==> config.mk <==
export PLATFORM = asap7
export DESIGN_NAME = clock_ctrl_flat
export DESIGN_NICKNAME = d
export VERILOG_FILES = /design/src/rtl/clock_pkg.sv /design/src/rtl/clock_ctrl_if.sv /design/src/rtl/tick_gen.sv /design/src/rtl/clock_ctrl.sv /design/src/flat_wrapper.sv
export SDC_FILE = /design/constraint.sdc
export NUM_CORES = 1
export LEC_CHECK = 0
export ABC_AREA = 1
export BUFFER_PORTS_ARGS = -buffer_cell BUFx4_ASAP7_75t_R
export CORE_MARGIN = 3
export CORE_UTILIZATION = 43
export CORNER = BC
export DETAILED_ROUTE_END_ITERATION = 8
export GPL_TIMING_DRIVEN = 0
export HOLD_SLACK_MARGIN = 10.0
export MAX_ROUTING_LAYER = M5
export PLACE_DENSITY = 0.58
export REMOVE_ABC_BUFFERS = 1
export SYNTH_ARGS = -nofsm -noshare
export SYNTH_HDL_FRONTEND = slang
export SYNTH_SLANG_ARGS = --single-unit
==> constraint.sdc <==
# times in ps, capacitances in fF
create_clock -name clk -period 430 [get_ports clk]
set_input_delay 107.5 -clock clk [delete_from_list [all_inputs] [get_ports clk]]
set_output_delay 107.5 -clock clk [all_outputs]
set_load 10 [all_outputs]
==> src/rtl/clock_pkg.sv <==
// Shared types and constants for the alarm-clock controller: mode encodings,
// two-digit BCD fields and the BCD increment helper.
package clock_pkg;

  typedef enum logic [2:0] {
    RUN     = 3'd0,
    SET_HR  = 3'd1,
    SET_MIN = 3'd2,
    AL_HR   = 3'd3,
    AL_MIN  = 3'd4
  } mode_e;

  typedef struct packed {
    logic [3:0] tens;
    logic [3:0] ones;
  } bcd2_t;

  localparam logic [3:0] DIG_BLANK     = 4'hF;
  localparam bcd2_t      BCD_ZERO      = 8'h00;
  localparam bcd2_t      HR_MAX        = 8'h23;
  localparam bcd2_t      MS_MAX        = 8'h59;
  localparam bcd2_t      ALARM_HR_RST  = 8'h06;
  localparam bcd2_t      ALARM_MIN_RST = 8'h00;

  // Wraps to 00 after max_v; ones roll into tens at 9.
  function automatic bcd2_t bcd_inc(input bcd2_t v, input bcd2_t max_v);
    bcd2_t r;
    if (v == max_v) begin
      r = BCD_ZERO;
    end else if (v.ones == 4'd9) begin
      r.tens = v.tens + 4'd1;
      r.ones = 4'd0;
    end else begin
      r.tens = v.tens;
      r.ones = v.ones + 4'd1;
    end
    return r;
  endfunction

endpackage

==> src/rtl/clock_ctrl_if.sv <==
// Front-panel inputs and display/alarm outputs of the clock controller.
interface clock_ctrl_if;
  logic       btn_mode;
  logic       btn_inc;
  logic       alarm_en;
  logic [3:0] sec_ones;
  logic [3:0] sec_tens;
  logic [3:0] min_ones;
  logic [3:0] min_tens;
  logic [3:0] hr_ones;
  logic [3:0] hr_tens;
  logic [2:0] mode;
  logic       alarm_active;

  modport master (
    output btn_mode, btn_inc, alarm_en,
    input  sec_ones, sec_tens, min_ones, min_tens, hr_ones, hr_tens, mode, alarm_active
  );

  modport slave (
    input  btn_mode, btn_inc, alarm_en,
    output sec_ones, sec_tens, min_ones, min_tens, hr_ones, hr_tens, mode, alarm_active
  );
endinterface

==> src/rtl/tick_gen.sv <==
// Seconds tick and display blink phase. The next blink phase is exported so the
// registered display can track the phase without an extra cycle of lag.
module tick_gen #(
  parameter int CLK_HZ    = 100_000_000,
  parameter int BLINK_DIV = 2
) (
  input  logic clk,
  input  logic rst_n,
  input  logic blink_rst_i,
  output logic sec_tick_o,
  output logic blink_hide_nxt_o
);
  localparam int HALF = CLK_HZ / (2 * BLINK_DIV);
  localparam int TW   = (CLK_HZ > 2) ? $clog2(CLK_HZ) : 1;
  localparam int BW   = (HALF > 2) ? $clog2(HALF) : 1;
  localparam logic [TW-1:0] TICK_LAST  = TW'(CLK_HZ - 1);
  localparam logic [BW-1:0] BLINK_LAST = BW'(HALF - 1);

  logic [TW-1:0] tick_q, tick_d;
  logic [BW-1:0] blink_cnt_q, blink_cnt_d;
  logic          hide_q, hide_d;

  assign sec_tick_o       = (tick_q == TICK_LAST);
  assign blink_hide_nxt_o = hide_d;

  always_comb begin
    tick_d      = sec_tick_o ? '0 : tick_q + TW'(1);
    blink_cnt_d = blink_cnt_q + BW'(1);
    hide_d      = hide_q;
    if (blink_rst_i) begin
      blink_cnt_d = '0;
      hide_d      = 1'b0;
    end else if (blink_cnt_q == BLINK_LAST) begin
      blink_cnt_d = '0;
      hide_d      = ~hide_q;
    end
  end

  always_ff @(posedge clk) begin
    if (!rst_n) begin
      tick_q      <= '0;
      blink_cnt_q <= '0;
      hide_q      <= 1'b0;
    end else begin
      tick_q      <= tick_d;
      blink_cnt_q <= blink_cnt_d;
      hide_q      <= hide_d;
    end
  end
endmodule

==> src/rtl/clock_ctrl.sv <==
// Alarm clock timekeeping, set-mode FSM, alarm compare and display digit mux.
//   state   | meaning
//   RUN     | time runs, alarm armed, display hh:mm:ss
//   SET_HR  | time frozen, inc edits hours (blinking)
//   SET_MIN | time frozen, inc edits minutes (blinking); exit clears seconds
//   AL_HR   | time runs, display alarm hh:mm, inc edits alarm hours
//   AL_MIN  | time runs, display alarm hh:mm, inc edits alarm minutes
module clock_ctrl
  import clock_pkg::*;
#(
  parameter int CLK_HZ     = 100_000_000,
  parameter int BLINK_DIV  = 2,
  parameter int ALARM_SECS = 60
) (
  input  logic         clk,
  input  logic         rst_n,
  clock_ctrl_if.slave  bus
);
  localparam int AW = (ALARM_SECS > 2) ? $clog2(ALARM_SECS) : 1;

  mode_e         state_q, state_d;
  bcd2_t         hr_q, hr_d, min_q, min_d, sec_q, sec_d;
  bcd2_t         al_hr_q, al_hr_d, al_min_q, al_min_d;
  logic          al_act_q, al_act_d;
  logic [AW-1:0] al_cnt_q, al_cnt_d;
  logic [1:0]    mode_sh_q, inc_sh_q;
  logic [23:0]   disp_q, disp_d;
  logic          sec_tick, hide_nxt, blink_rst;
  logic          mode_press, inc_press, ack, mode_ev, inc_ev, time_runs;

  tick_gen #(.CLK_HZ(CLK_HZ), .BLINK_DIV(BLINK_DIV)) u_tick (
    .clk              (clk),
    .rst_n            (rst_n),
    .blink_rst_i      (blink_rst),
    .sec_tick_o       (sec_tick),
    .blink_hide_nxt_o (hide_nxt)
  );

  // A press that silences the alarm is consumed; mode beats a same-cycle inc.
  assign mode_press = mode_sh_q[0] & ~mode_sh_q[1];
  assign inc_press  = inc_sh_q[0] & ~inc_sh_q[1];
  assign ack        = al_act_q & (mode_press | inc_press);
  assign mode_ev    = mode_press & ~ack;
  assign inc_ev     = inc_press & ~mode_press & ~al_act_q;
  assign blink_rst  = inc_ev & (state_q != RUN);
  assign time_runs  = sec_tick & (state_q != SET_HR) & (state_q != SET_MIN);

  always_comb begin
    state_d  = state_q;
    hr_d     = hr_q;
    min_d    = min_q;
    sec_d    = sec_q;
    al_hr_d  = al_hr_q;
    al_min_d = al_min_q;
    al_act_d = al_act_q;
    al_cnt_d = al_cnt_q;

    if (time_runs) begin
      sec_d = bcd_inc(sec_q, MS_MAX);
      if (sec_q == MS_MAX) begin
        min_d = bcd_inc(min_q, MS_MAX);
        if (min_q == MS_MAX) hr_d = bcd_inc(hr_q, HR_MAX);
      end
    end

    case (state_q)
      RUN:     if (mode_ev) state_d = SET_HR;
      SET_HR:  if (mode_ev) state_d = SET_MIN;
               else if (inc_ev) hr_d = bcd_inc(hr_q, HR_MAX);
      SET_MIN: if (mode_ev) begin
                 state_d = AL_HR;
                 sec_d   = BCD_ZERO;
               end else if (inc_ev) begin
                 min_d = bcd_inc(min_q, MS_MAX);
               end
      AL_HR:   if (mode_ev) state_d = AL_MIN;
               else if (inc_ev) al_hr_d = bcd_inc(al_hr_q, HR_MAX);
      AL_MIN:  if (mode_ev) state_d = RUN;
               else if (inc_ev) al_min_d = bcd_inc(al_min_q, MS_MAX);
      default: state_d = RUN;
    endcase

    if (!bus.alarm_en || ack) begin
      al_act_d = 1'b0;
    end else if (al_act_q) begin
      if (sec_tick) begin
        if (al_cnt_q == '0) al_act_d = 1'b0;
        else                al_cnt_d = al_cnt_q - AW'(1);
      end
    end else if (state_q == RUN && sec_tick && !mode_ev &&
                 {hr_d, min_d, sec_d} == {al_hr_q, al_min_q, BCD_ZERO}) begin
      al_act_d = 1'b1;
      al_cnt_d = AW'(ALARM_SECS - 1);
    end

    // Built from next-state values so the display lands with the state change.
    disp_d = {hr_d, min_d, sec_d};
    case (state_d)
      SET_HR:  if (hide_nxt) disp_d[23:16] = {DIG_BLANK, DIG_BLANK};
      SET_MIN: if (hide_nxt) disp_d[15:8]  = {DIG_BLANK, DIG_BLANK};
      AL_HR: begin
        disp_d = {al_hr_d, al_min_d, DIG_BLANK, DIG_BLANK};
        if (hide_nxt) disp_d[23:16] = {DIG_BLANK, DIG_BLANK};
      end
      AL_MIN: begin
        disp_d = {al_hr_d, al_min_d, DIG_BLANK, DIG_BLANK};
        if (hide_nxt) disp_d[15:8] = {DIG_BLANK, DIG_BLANK};
      end
      default: ;
    endcase
  end

  always_ff @(posedge clk) begin
    if (!rst_n) begin
      state_q   <= RUN;
      hr_q      <= BCD_ZERO;
      min_q     <= BCD_ZERO;
      sec_q     <= BCD_ZERO;
      al_hr_q   <= ALARM_HR_RST;
      al_min_q  <= ALARM_MIN_RST;
      al_act_q  <= 1'b0;
      al_cnt_q  <= '0;
      disp_q    <= '0;
      // Seeded with the live level so a button held through reset is not a press.
      mode_sh_q <= {2{bus.btn_mode}};
      inc_sh_q  <= {2{bus.btn_inc}};
    end else begin
      state_q   <= state_d;
      hr_q      <= hr_d;
      min_q     <= min_d;
      sec_q     <= sec_d;
      al_hr_q   <= al_hr_d;
      al_min_q  <= al_min_d;
      al_act_q  <= al_act_d;
      al_cnt_q  <= al_cnt_d;
      disp_q    <= disp_d;
      mode_sh_q <= {mode_sh_q[0], bus.btn_mode};
      inc_sh_q  <= {inc_sh_q[0], bus.btn_inc};
    end
  end

  assign {bus.hr_tens, bus.hr_ones, bus.min_tens, bus.min_ones, bus.sec_tens, bus.sec_ones} = disp_q;
  assign bus.mode         = state_q;
  assign bus.alarm_active = al_act_q;
endmodule
==> src/flat_wrapper.sv <==
// flat-port wrapper written by rule: the top's interface ports become plain ports
module clock_ctrl_flat import clock_pkg::*;
#(
  parameter int CLK_HZ     = 100_000_000,
  parameter int BLINK_DIV  = 2,
  parameter int ALARM_SECS = 60
)
  (clk, rst_n, bus_btn_mode, bus_btn_inc, bus_alarm_en, bus_sec_ones, bus_sec_tens, bus_min_ones, bus_min_tens, bus_hr_ones, bus_hr_tens, bus_mode, bus_alarm_active);
  clock_ctrl_if bus_i ();
  input  logic clk;
  input  logic rst_n;
  input wire logic [$bits(bus_i.btn_mode)-1:0] bus_btn_mode;
  input wire logic [$bits(bus_i.btn_inc)-1:0] bus_btn_inc;
  input wire logic [$bits(bus_i.alarm_en)-1:0] bus_alarm_en;
  output wire logic [$bits(bus_i.sec_ones)-1:0] bus_sec_ones;
  output wire logic [$bits(bus_i.sec_tens)-1:0] bus_sec_tens;
  output wire logic [$bits(bus_i.min_ones)-1:0] bus_min_ones;
  output wire logic [$bits(bus_i.min_tens)-1:0] bus_min_tens;
  output wire logic [$bits(bus_i.hr_ones)-1:0] bus_hr_ones;
  output wire logic [$bits(bus_i.hr_tens)-1:0] bus_hr_tens;
  output wire logic [$bits(bus_i.mode)-1:0] bus_mode;
  output wire logic [$bits(bus_i.alarm_active)-1:0] bus_alarm_active;
  assign bus_i.btn_mode = bus_btn_mode;
  assign bus_i.btn_inc = bus_btn_inc;
  assign bus_i.alarm_en = bus_alarm_en;
  assign bus_sec_ones = bus_i.sec_ones;
  assign bus_sec_tens = bus_i.sec_tens;
  assign bus_min_ones = bus_i.min_ones;
  assign bus_min_tens = bus_i.min_tens;
  assign bus_hr_ones = bus_i.hr_ones;
  assign bus_hr_tens = bus_i.hr_tens;
  assign bus_mode = bus_i.mode;
  assign bus_alarm_active = bus_i.alarm_active;
  clock_ctrl #(.CLK_HZ(CLK_HZ), .BLINK_DIV(BLINK_DIV), .ALARM_SECS(ALARM_SECS)) u_core (.clk(clk), .rst_n(rst_n), .bus(bus_i));
endmodule
==> out/metrics.yaml, run 1 <==
placed_design:
  dp.final_hpwl_um: 1600
  port_buffers: 32
  gp_congestion: 0.581
  place_area_um2: 122
timing:
  worst_pin_slew_ps: 143
  period_minus_slack_ps: 382
  worst_hold_slack_ps: 40.7
  hold_viol_final: 0
  period_share_pct: 88.8
  report.final.slew_viol_count: 0
  grt_setup_unrepaired: "no"
  slew_headroom_pct: 55.2
  fmax_mhz: 2620
  finalSetupViolCount: 0
  clock_skew_ps: 4.51
finish:
  layout_commonest_cell: "INVx1"
  layout-drive-gt1-share_pct: 20.7
  post-route-cell-area_um2: 127
  antennaDiodeCount: 0
  nets: 1030
  multi_input_area_um2: 68.7
  final_cell_mix: "163 x INVx1, 131 x DFFHQNx1, 124 x NOR2x1, 112 x NAND2x1, 79 x AND3x1"
  area_delta_synth_final_pct: 9.23
  fillerInstances: 1389
  seq_area_um2: 38.2
floorplan:
  die_h_um: 22.5
  num_rows: 60
  die_x_um: 22.5
  start_util_pct: 43.8
  fp.coreArea_um2: 266
  die-area_um2: 504
  num_io_pins: 33
logic_synthesis:
  ys_ff_latch: 131
  ys_top_cells_by_area: "DFFHQNx1 33%, NOR2x1 9.3%, NAND2x1 8.4%, INVx1 6.2%, AND3x1 5.9%"
  avgSynthCellArea_um2: 0.117
  yosysSeqAreaShare_pct: 32.8
  yosysWarnings: 1
  synth_top_area_share_pct: 32.8
  synth_cell_types: 38
  ys.flop_type: "DFFHQNx1"
  syn_area_um2: 116
  yosysTopAreaCell: "DFFHQNx1"
  async_flop_share_pct: 0
  postSynthCellCount: 993
cts:
  clock_path_buffers: 2
  cts_inserted_buffers: 17
  clk_latency_ps: 63
  cts_tree: "done"
  cts_root_buf: "BUFx4"
  cts.sinks: 131
  ctsHoldBuffers: 0
  cts_setup_buffers: 0
  htree_levels: 4
  path_clk_slew_ps: 12
critical_path:
  required_ps: 477
  reg2regPathDepth: 16
  path_buf_inv: 1
  cp_top_family: "simple AND/OR/NAND/NOR gates"
  crit_fanout: 7
  slowest_delay_ps: 68
  path_class: "register to register"
  end_kind: "register"
  cpMaxStageDelayCell: "DFFHQNx1"
  worstPathCellList: "INVx4, NAND3x1, NAND2x2, NOR3x2, NAND2x2, OAI21x1, NAND2x1, NAND2x2, NOR2x1, OAI21x1, NOR2x1, NAND2x1, NOR2x1, AOI21x1, OAI21x1, AOI21x1"
  crit_cells: 16
  start_kind: "register"
  crit_arrival_ps: 429
drt:
  routedWlPerCell_um: 1.81
  viasPerCell: 6.52
  routed_wl_um: 2090
  drc: 0
  final_antenna_net_count: 0
  drt_pass1_iterations: 5
  drt-initial-drc-count: 115
  num_vias: 7545
run:
  drv_cap: 0
power:
  p_leak_nw: 83.9
  peakVddDrop_mv: 2.99
  power_density_nw_per_um2: 8650
global_route:
  grt_pass1_wl_um: 3370
  grt_overflow_total: 0
  grt_max_degree: 57
  grt_pass1_vias: 7024
  grt.total_usage_pct: 6.57
status:
  outcome: "finished clean"
min_path:
  worstHoldPathCells: 1
  hold_path.class: "register to register"
report_power, final:
part	switching, W	total, W	internal, W
clock	0.000205	0.000535	0.000330
sequential	0.00000614	0.000476	0.000470
combinational	0.0000595	0.0000881	0.0000285
layer usage:
layer | routed length [um] | vias up | share of wire [%] | track usage (%)
M7 | 0 | - | 0 | -
M5 | 28 | 0 | 1.3 | 1.08
M4 | 98 | 39 | 4.7 | 1.14
M6 | 0 | 0 | 0 | -
M3 | 998 | 215 | 48 | 9.99
M2 | 965 | 4063 | 46 | 12.2
M1 | - | 3228 | - | -
sequential cells by signal, summed over array words and instances, names as in the netlist:
signal and flops:
u_core.al_cnt_q 6, u_core.al_hr_q 8, u_core.al_min_q 8, u_core.bus.alarm_active 1, u_core.bus.mode 3, u_core.disp_q 24
u_core.hr_q 8, u_core.inc_sh_q 2, u_core.min_q 8, u_core.mode_sh_q 2, u_core.sec_q 8, u_core.u_tick.blink_cnt_q 25
u_core.u_tick.hide_q 1, u_core.u_tick.tick_q 27
cell type report:
cell class	instances	area share [%]
flip-flops and latches	131	30.0
well taps	120	2.75
clock inverters	9	0.596
multi-input cells	669	54.0
clock buffers	22	3.80
inverters	174	6.20
repair buffers	32	2.57
what timing repair did:
item	in CTS	in global routing
endpoints found under the hold margin	0	0
endpoints found under the setup margin	6	0
resized for setup	1	0
worst reg2reg max path: stages (launching register included):
cell and delay [ps]:
DFFHQNx1 68, INVx4 18, NAND3x1 22, NAND2x2 20, NOR3x2 22, NAND2x2 11
OAI21x1 37, NAND2x1 36, NAND2x2 20, NOR2x1 12, OAI21x1 11, NOR2x1 11
NAND2x1 11, NOR2x1 10, AOI21x1 31, OAI21x1 18, AOI21x1 9
metrics by stage:
step,utilization [%],TNS (ps),cells,setup slack [ps],power [W]
after CTS,47.8,0,1157,51.5,0.00111
after global placement,45.7,-769,1126,-79.0,0.000580
after floorplan,-,0,974,72.9,0.000558
after detailed placement,45.7,-741,1126,-78.1,0.000580
after global routing,47.8,0,1157,33.4,0.00113
final,47.8,0,1157,48.1,0.00110
logic make-up (layout without fill, tap and decap cells):
family / after synthesis / after routing / synth area share, %
compound gates: 186 / 186 / 17.0
xor+xnor: 24 / 24 / 3.32
buf+inv: 193 / 237 / 8.15
flops: 131 / 131 / 32.8
simple gates: 459 / 459 / 38.7
final timing paths:
check / startpoint / end / slack [ps]
setup / recovery: u_core.bus.mode[1]$_SDFF_PN0_ / u_core.al_cnt_q[1]$_SDFFE_PN0P_ / 48
hold reg to reg: u_core.u_tick.blink_cnt_q[15]$_SDFF_PP0_ / u_core.u_tick.blink_cnt_q[15]$_SDFF_PP0_ / 41
hold / removal: u_core.u_tick.blink_cnt_q[15]$_SDFF_PP0_ / u_core.u_tick.blink_cnt_q[15]$_SDFF_PP0_ / 41
setup reg to reg: u_core.bus.mode[1]$_SDFF_PN0_ / u_core.al_cnt_q[1]$_SDFFE_PN0P_ / 48
cells in the mapped netlist, types with 7 or more instances:
library cell    n
AND3x1         79
NOR3x1          7
NAND2x1       112
XOR2x2         20
INVx1         164
BUFx2          15
NOR2x1        124
OR4x1           7
AOI21x1        40
DFFHQNx1      131
AO21x1         57
OA21x2         29
OAI21x1        47
AND2x2         60
NAND2x2        13
NAND3x1        28
Power figures use the tool's default switching activity.
==> run 2, diff against run 1 <==
- RECOVER_POWER: default -> 100
==> run 2 against run 1 <==
  * Sequential share of layout area grew 0.30 points
  * Via count down 0.82%
  * Cell count unchanged
  * Design area decreased by 1.0%
  * Wire length is essentially flat
  * Combinational power shrank 4.0%
  * Flip-flop and latch count is the same
  * Global-route usage is the same
  * Sequential power barely moved
  * Power decreased by 0.34%
  * Fmax fell by 3.0%
  * Clock skew about the same
  * Critical endpoint unchanged
==> out/metrics.yaml, run 2 (synthesis gave the netlist of run 1 again) <==
timing:
  grt_setup_unrepaired: "no"
  worst_pin_slew_ps: 143
  period_minus_slack_ps: 394
  hold_viol_final: 0
  slew_headroom_pct: 55.2
  period_share_pct: 91.6
  report.final.slew_viol_count: 0
  finalSetupViolCount: 0
  setup_tns_ps: 0
  fmax_mhz: 2540
  worst_slack_ps: 36.3
  clock_skew_ps: 4.53
floorplan:
  num_io_pins: 33
  die_x_um: 22.5
  start_util_pct: 43.8
  num_rows: 60
  fp.coreArea_um2: 266
  die-area_um2: 504
  die_h_um: 22.5
finish:
  area_delta_synth_final_pct: 8.14
  largestRegisters: "u_core.u_tick.tick_q: 27 flops, u_core.u_tick.blink_cnt_q: 25 flops, u_core.disp_q: 24 flops"
  layout-drive-gt1-share_pct: 19.9
  finish.utilization_pct: 47.3
  antennaDiodeCount: 0
  layout_commonest_cell: "INVx1"
  final_cell_mix: "166 x INVx1, 131 x DFFHQNx1, 124 x NOR2x1, 117 x NAND2x1, 79 x AND3x1"
  largest_register: "u_core.u_tick.tick_q"
  nets: 1030
  largest_reg_flops: 27
cts:
  cts_tree: "done"
  cts.sinks: 131
  cts_setup_buffers: 0
  cts_root_buf: "BUFx4"
  clk_latency_ps: 63
  postCtsResizedCells: 1
  htree_levels: 4
  cts_inserted_buffers: 17
  path_clk_slew_ps: 13
  ctsHoldBuffers: 0
  clock_path_buffers: 2
critical_path:
  slowest_delay_ps: 48
  start_kind: "register"
  cpMaxStageDelayCell: "DFFHQNx1"
  crit_top_cell: "NAND2x1"
  ff2ff_setup_slack_ps: 36
  worstPathCellList: "NOR2x2, NAND2x1, NOR2x2, NAND2x1, NOR3x2, NAND2x1, OAI21x1, NAND2x2, NAND2x1, NAND2x1, NAND2x1, INVx1, NOR2x1, NAND2x1, NOR2x1, AOI21x1, OAI21x1, AOI21x1"
  required_ps: 477
  reg2reg_to: "u_core.al_cnt_q[1]$_SDFFE_PN0P_"
  cp_top_family: "simple AND/OR/NAND/NOR gates"
  path_class: "register to register"
  crit_arrival_ps: 441
  path_buf_inv: 1
  end_kind: "register"
  reg2regPathDepth: 18
  regToRegStartpoint: "u_core.u_tick.tick_q[0]$_SDFF_PP0_"
  crit_fanout: 10
drt:
  drc: 0
  routedWlPerCell_um: 1.80
  viasPerCell: 6.47
  drt-initial-drc-count: 98
  routed_wl_um: 2090
  final_antenna_net_count: 0
  drt_pass1_iterations: 4
  num_vias: 7483
global_route:
  grt_pass1_vias: 7024
  grt_overflow_total: 0
  grt.total_usage_pct: 6.57
  grt_pass1_wl_um: 3370
  grt_max_degree: 57
min_path:
  min_to: "u_core.u_tick.blink_cnt_q[15]$_SDFF_PP0_"
  worstHoldPathCells: 1
  min_from: "u_core.u_tick.blink_cnt_q[15]$_SDFF_PP0_"
  hold_path.class: "register to register"
power:
  power_density_nw_per_um2: 8700
  power_w: 0.00110
  p_leak_nw: 82.5
  peakVddDrop_mv: 2.98
placed_design:
  gp_congestion: 0.581
  dp.final_hpwl_um: 1600
  dp_slack_ps: -78.1
  port_buffers: 32
status:
  outcome: "finished clean"
run:
  drv_cap: 0
-- run 2: cell count changes in the layout (fill, tap and decap cells not counted) --
cell,change
BUFx2,+27
BUFx4,-27
NAND2x1,+5
NAND2x2,-5
INVx1,+3
INVx2,-2
INVx3,-1
NOR3x1,+1
NOR3x2,-1
-- run 2: per-stage QoR --
step / area [um2] / hold WS, ps / cells
floorplan: 115 / 37.9 / 974
global placement: 122 / 39.7 / 1126
detailed placement: 122 / 40.0 / 1126
CTS: 127 / 40.3 / 1157
global route: 126 / 42.4 / 1157
finish: 126 / 40.7 / 1157
-- run 2: where the power goes --
group	total (W)	switching (W)	internal (W)
sequential	0.000476	0.00000603	0.000470
combinational	0.0000846	0.0000590	0.0000255
clock	0.000535	0.000205	0.000330
total	0.00110	0.000270	0.000826
-- run 2: final cells by class --
class                      count  area [um2]
tap                          120        3.50
sequential                   131        38.2
timing repair buffer          32        2.48
multi-input combinational    669        68.3
clock buffer                  22        4.83
clock inverter                 9       0.758
inverter                     174        7.83
fill                        1407         140
-- run 2: worst max path at each step --
stage                                       start                             endpoint  slack [ps]  cells past startpoint
2_1_floorplan                               rst_n  u_core.u_tick.tick_q[14]$_SDFF_PP0_          73                      5
3_3_place_gp                                rst_n  u_core.u_tick.tick_q[15]$_SDFF_PP0_         -79                      6
3_5_place_dp                                rst_n  u_core.u_tick.tick_q[14]$_SDFF_PP0_         -78                      6
4_1_cts             u_core.bus.mode[1]$_SDFF_PN0_      u_core.al_cnt_q[4]$_SDFFE_PN0P_          52                     16
5_1_grt        u_core.u_tick.tick_q[0]$_SDFF_PP0_      u_core.al_cnt_q[4]$_SDFFE_PN0P_          19                     16
6_report       u_core.u_tick.tick_q[0]$_SDFF_PP0_      u_core.al_cnt_q[1]$_SDFFE_PN0P_          36                     18
-- run 2: worst reg2reg max path: cells and delay by family, from the launching register on --
kind / cells / stage delay (ps)
AO/OA/AOI/OAI: 4 / 89
AND/OR/NAND/NOR: 13 / 232
buffers and inverters: 1 / 10
flip-flops: 1 / 48
-- run 2: per-layer routing --
metal  track usage [%]  vias up  wire [um]
M1                   -     3229          -
M2                12.2     4014        966
M3                9.99      200        999
M4                1.14       40         94
M5                1.08        0         28
M6                   -        0          0
M7                   -        -          0
==> run 3, diff against run 2 <==
- SYNTH_HIERARCHICAL: default -> 1
- SYNTH_MINIMUM_KEEP_SIZE: default -> 0
==> run 3 against run 2 <==
  * Clock-buffer cell count is 1 higher
  * Hold slack better by 4.8 ps
  * Sequential share of layout area is 1.5 points lower
  * Area after synthesis is 4.6% higher
  * Highest routed layer unchanged
  * Critical endpoint is now u_core/al_cnt_q[4]$_SDFFE_PN0P_
  * Non-clock buffer count is 7 higher
  * Critical path type unchanged
  * Synthesized cell count is 4.2% higher
  * Die area is 3.4% higher
  * Design area is 5.1% higher
==> out/metrics.yaml, run 3 <==
placed_design:
  dp.final_hpwl_um: 1690
  dp_slack_ps: 0.0105
  gp_congestion: 0.554
  port_buffers: 32
logic_synthesis:
  yosysWarnings: 34
  avgSynthCellArea_um2: 0.118
  ys_ff_latch: 131
  synth_top_area_share_pct: 31.4
  ys.flop_type: "DFFHQNx1"
  synth.most_common_cell: "NOR2x1"
  synth_common_cells: "161 x NOR2x1, 160 x INVx1, 140 x NAND2x1"
  yosysSeqAreaShare_pct: 31.4
  ys_top_cells_by_area: "DFFHQNx1 31%, NOR2x1 12%, NAND2x1 10%, INVx1 5.7%, OAI21x1 5.3%"
  synth-simple-area-share_pct: 38.1
  syn_area_um2: 122
  synth_comb_area_leader: "simple AND/OR/NAND/NOR gates"
  synth-compound-area-share_pct: 17.2
  synth_xor_area_share_pct: 5.14
  async_flop_share_pct: 0
  postSynthCellCount: 1035
  yosysTopAreaCell: "DFFHQNx1"
  synth_fa_ha_area_share_pct: 0
  synth_cell_types: 35
timing:
  finalSetupViolCount: 0
  fmax_mhz: 2450
  slew_headroom_pct: 27.7
  period_minus_slack_ps: 408
  worst_pin_slew_ps: 231
  clock_skew_ps: 4.06
  worst_slack_ps: 22.3
  setup_tns_ps: 0
  hold_viol_final: 0
  report.final.slew_viol_count: 0
  period_share_pct: 94.8
  grt_setup_unrepaired: "no"
drt:
  final_antenna_net_count: 0
  drt_pass1_iterations: 4
  routedWlPerCell_um: 1.85
  drt-initial-drc-count: 117
  num_vias: 7773
  drc: 0
  viasPerCell: 6.47
  routed_wl_um: 2220
global_route:
  grt_pass1_vias: 7227
  grt_overflow_total: 0
  grt.total_usage_pct: 6.75
  grt_max_degree: 59
  grt_pass1_wl_um: 3590
floorplan:
  start_util_pct: 44.0
  num_rows: 61
  die_h_um: 22.8
  fp.coreArea_um2: 277
  die-area_um2: 521
  num_io_pins: 33
  die_x_um: 22.8
finish:
  largest_reg_flops: 27
  antennaDiodeCount: 0
  layout-drive-gt1-share_pct: 18.9
  layout_commonest_cell: "NOR2x1"
  largest_register: "u_core/u_tick/tick_q"
  largestRegisters: "u_core/u_tick/tick_q: 27 flops, u_core/u_tick/blink_cnt_q: 25 flops, u_core/disp_q: 24 flops"
  fillerInstances: 1511
  nets: 1072
  area_delta_synth_final_pct: 8.66
  final_cell_mix: "162 x NOR2x1, 161 x INVx1, 140 x NAND2x1, 131 x DFFHQNx1, 55 x OAI21x1"
power:
  p_leak_nw: 85.4
  p_comb_share_pct: 4.4
  power.internal_w: 0.000843
  peakVddDrop_mv: 2.80
  p_switching_w: 0.000259
  power_density_nw_per_um2: 8330
  seq_power_share_pct: 42.6
  p_sw_share_pct: 23.5
  power_frac_clock_pct: 53.0
critical_path:
  ff2ff_setup_slack_ps: 22
  end_kind: "register"
  start_kind: "register"
  regToRegStartpoint: "u_core/u_tick/tick_q[0]$_SDFF_PP0_"
  path_class: "register to register"
  reg2reg_to: "u_core/al_cnt_q[4]$_SDFFE_PN0P_"
  crit_fanout: 7
  reg2regPathDepth: 20
  crit_arrival_ps: 454
  required_ps: 476
min_path:
  min_from: "u_core/u_tick/blink_cnt_q[1]$_SDFF_PP0_"
  hold_path.class: "register to register"
  min_to: "u_core/u_tick/blink_cnt_q[1]$_SDFF_PP0_"
  worstHoldPathCells: 2
status:
  outcome: "finished clean"
run:
  drv_cap: 0
cts:
  cts_root_buf: "BUFx4"
  clock_path_buffers: 2
  postCtsResizedCells: 0
  cts.sinks: 131
  clk_latency_ps: 63
  htree_levels: 4
  path_clk_slew_ps: 13
  cts_tree: "done"
  cts_inserted_buffers: 17
[run 3: cell count changes after synthesis, moves of 6 or more]
cell     delta
NOR3x1      +9
AND3x1     -28
AOI21x1    +13
NOR2x1     +37
OAI21x1     +8
XOR2x2     +16
NAND2x1    +28
NAND2x2     -6
OA21x2      -8
AO21x1     -14
AND2x2     -12
[run 3: power by group through the flow]
stage	combinational (W)	clock [W]	sequential, W
2_1_floorplan	0.0000378	0	0.000484
4_1_cts	0.0000499	0.000592	0.000470
3_3_place_gp	0.0000498	0	0.000484
5_1_grt	0.0000513	0.000607	0.000469
3_5_place_dp	0.0000499	0	0.000484
6_report	0.0000485	0.000584	0.000470
[run 3: final cells by class]
cell class                      count  area (um2)  area share, %
Multi-Input combinational cell    710        73.6           55.6
Tap cell                          122        3.56           2.69
Sequential cell                   131        38.2           28.9
Clock inverter                      9        1.12          0.848
Timing Repair Buffer               39        3.05           2.30
Inverter                          168        7.57           5.72
Clock buffer                       23        5.26           3.98
[run 3: kinds of logic (layout without fill, tap and decap cells)]
kind of cell | Yosys count | after routing
and+or+nand+nor | 480 | 480
buffers and inverters | 194 | 239
AOI/OAI and AO/OA | 191 | 191
DFF | 131 | 131
xor gates and xnor gates | 39 | 39
[run 3: worst max-delay path by stage]
stage	slack, ps	start	endpoint
2_1_floorplan	49	u_core/u_tick/tick_q[0]$_SDFF_PP0_	u_core/al_cnt_q[0]$_SDFFE_PN0P_
3_3_place_gp	0.8	u_core/u_tick/tick_q[0]$_SDFF_PP0_	u_core/al_cnt_q[1]$_SDFFE_PN0P_
3_5_place_dp	0.01	u_core/u_tick/tick_q[0]$_SDFF_PP0_	u_core/al_cnt_q[2]$_SDFFE_PN0P_
4_1_cts	9	u_core/u_tick/tick_q[0]$_SDFF_PP0_	u_core/al_cnt_q[4]$_SDFFE_PN0P_
5_1_grt	4	u_core/u_tick/tick_q[0]$_SDFF_PP0_	u_core/al_cnt_q[4]$_SDFFE_PN0P_
6_report	22	u_core/u_tick/tick_q[0]$_SDFF_PP0_	u_core/al_cnt_q[4]$_SDFFE_PN0P_
[run 3: metal layers]
| layer | GRT usage [%] | vias up | wire length (um) |
|---|---|---|---|
| M4 | 1.27 | 36 | 84 |
| M2 | 12.2 | 4196 | 995 |
| M5 | 0.903 | 0 | 23 |
| M1 | - | 3337 | - |
| M3 | 10.6 | 204 | 1120 |
| M7 | - | - | 0 |
| M6 | - | 0 | 0 |
[run 3: repair_timing]
action                     in CTS  in global routing
setup buffers                   1                  6
pin swaps                       1                  3
setup endpoints to repair       6                  6
hold buffers                    0                  0
[run 3: worst max-delay path, cell delays in order (launching register included)]
cell,delay [ps]
DFFHQNx1,53
NOR2x2,20
NAND2x2,19
NOR2x2,20
INVx3,11
OR4x1,14
NOR2x1,12
INVx1,22
AOI21x1,15
NAND2x2,21
OAI21x1,11
BUFx3,22
NAND2x1,13
OAI21x1,15
XOR2x2,27
NOR2x1,11
NAND3x1,15
NOR2x1,12
AOI21x1,27
OAI21x1,13
AOI21x1,9
[run 3: through the flow]
stage | total power [W] | cell area, um2 | hold WS, ps | std cells | utilization, %
floorplan | 0.000522 | 119 | 43.4 | 1009 | -
global placement | 0.000534 | 126 | 44.5 | 1163 | 45.6
detailed placement | 0.000534 | 126 | 45.2 | 1163 | 45.6
CTS | 0.00111 | 133 | 45.6 | 1196 | 48.0
global route | 0.00113 | 132 | 46.5 | 1202 | 47.8
finish | 0.00110 | 132 | 45.5 | 1202 | 47.8
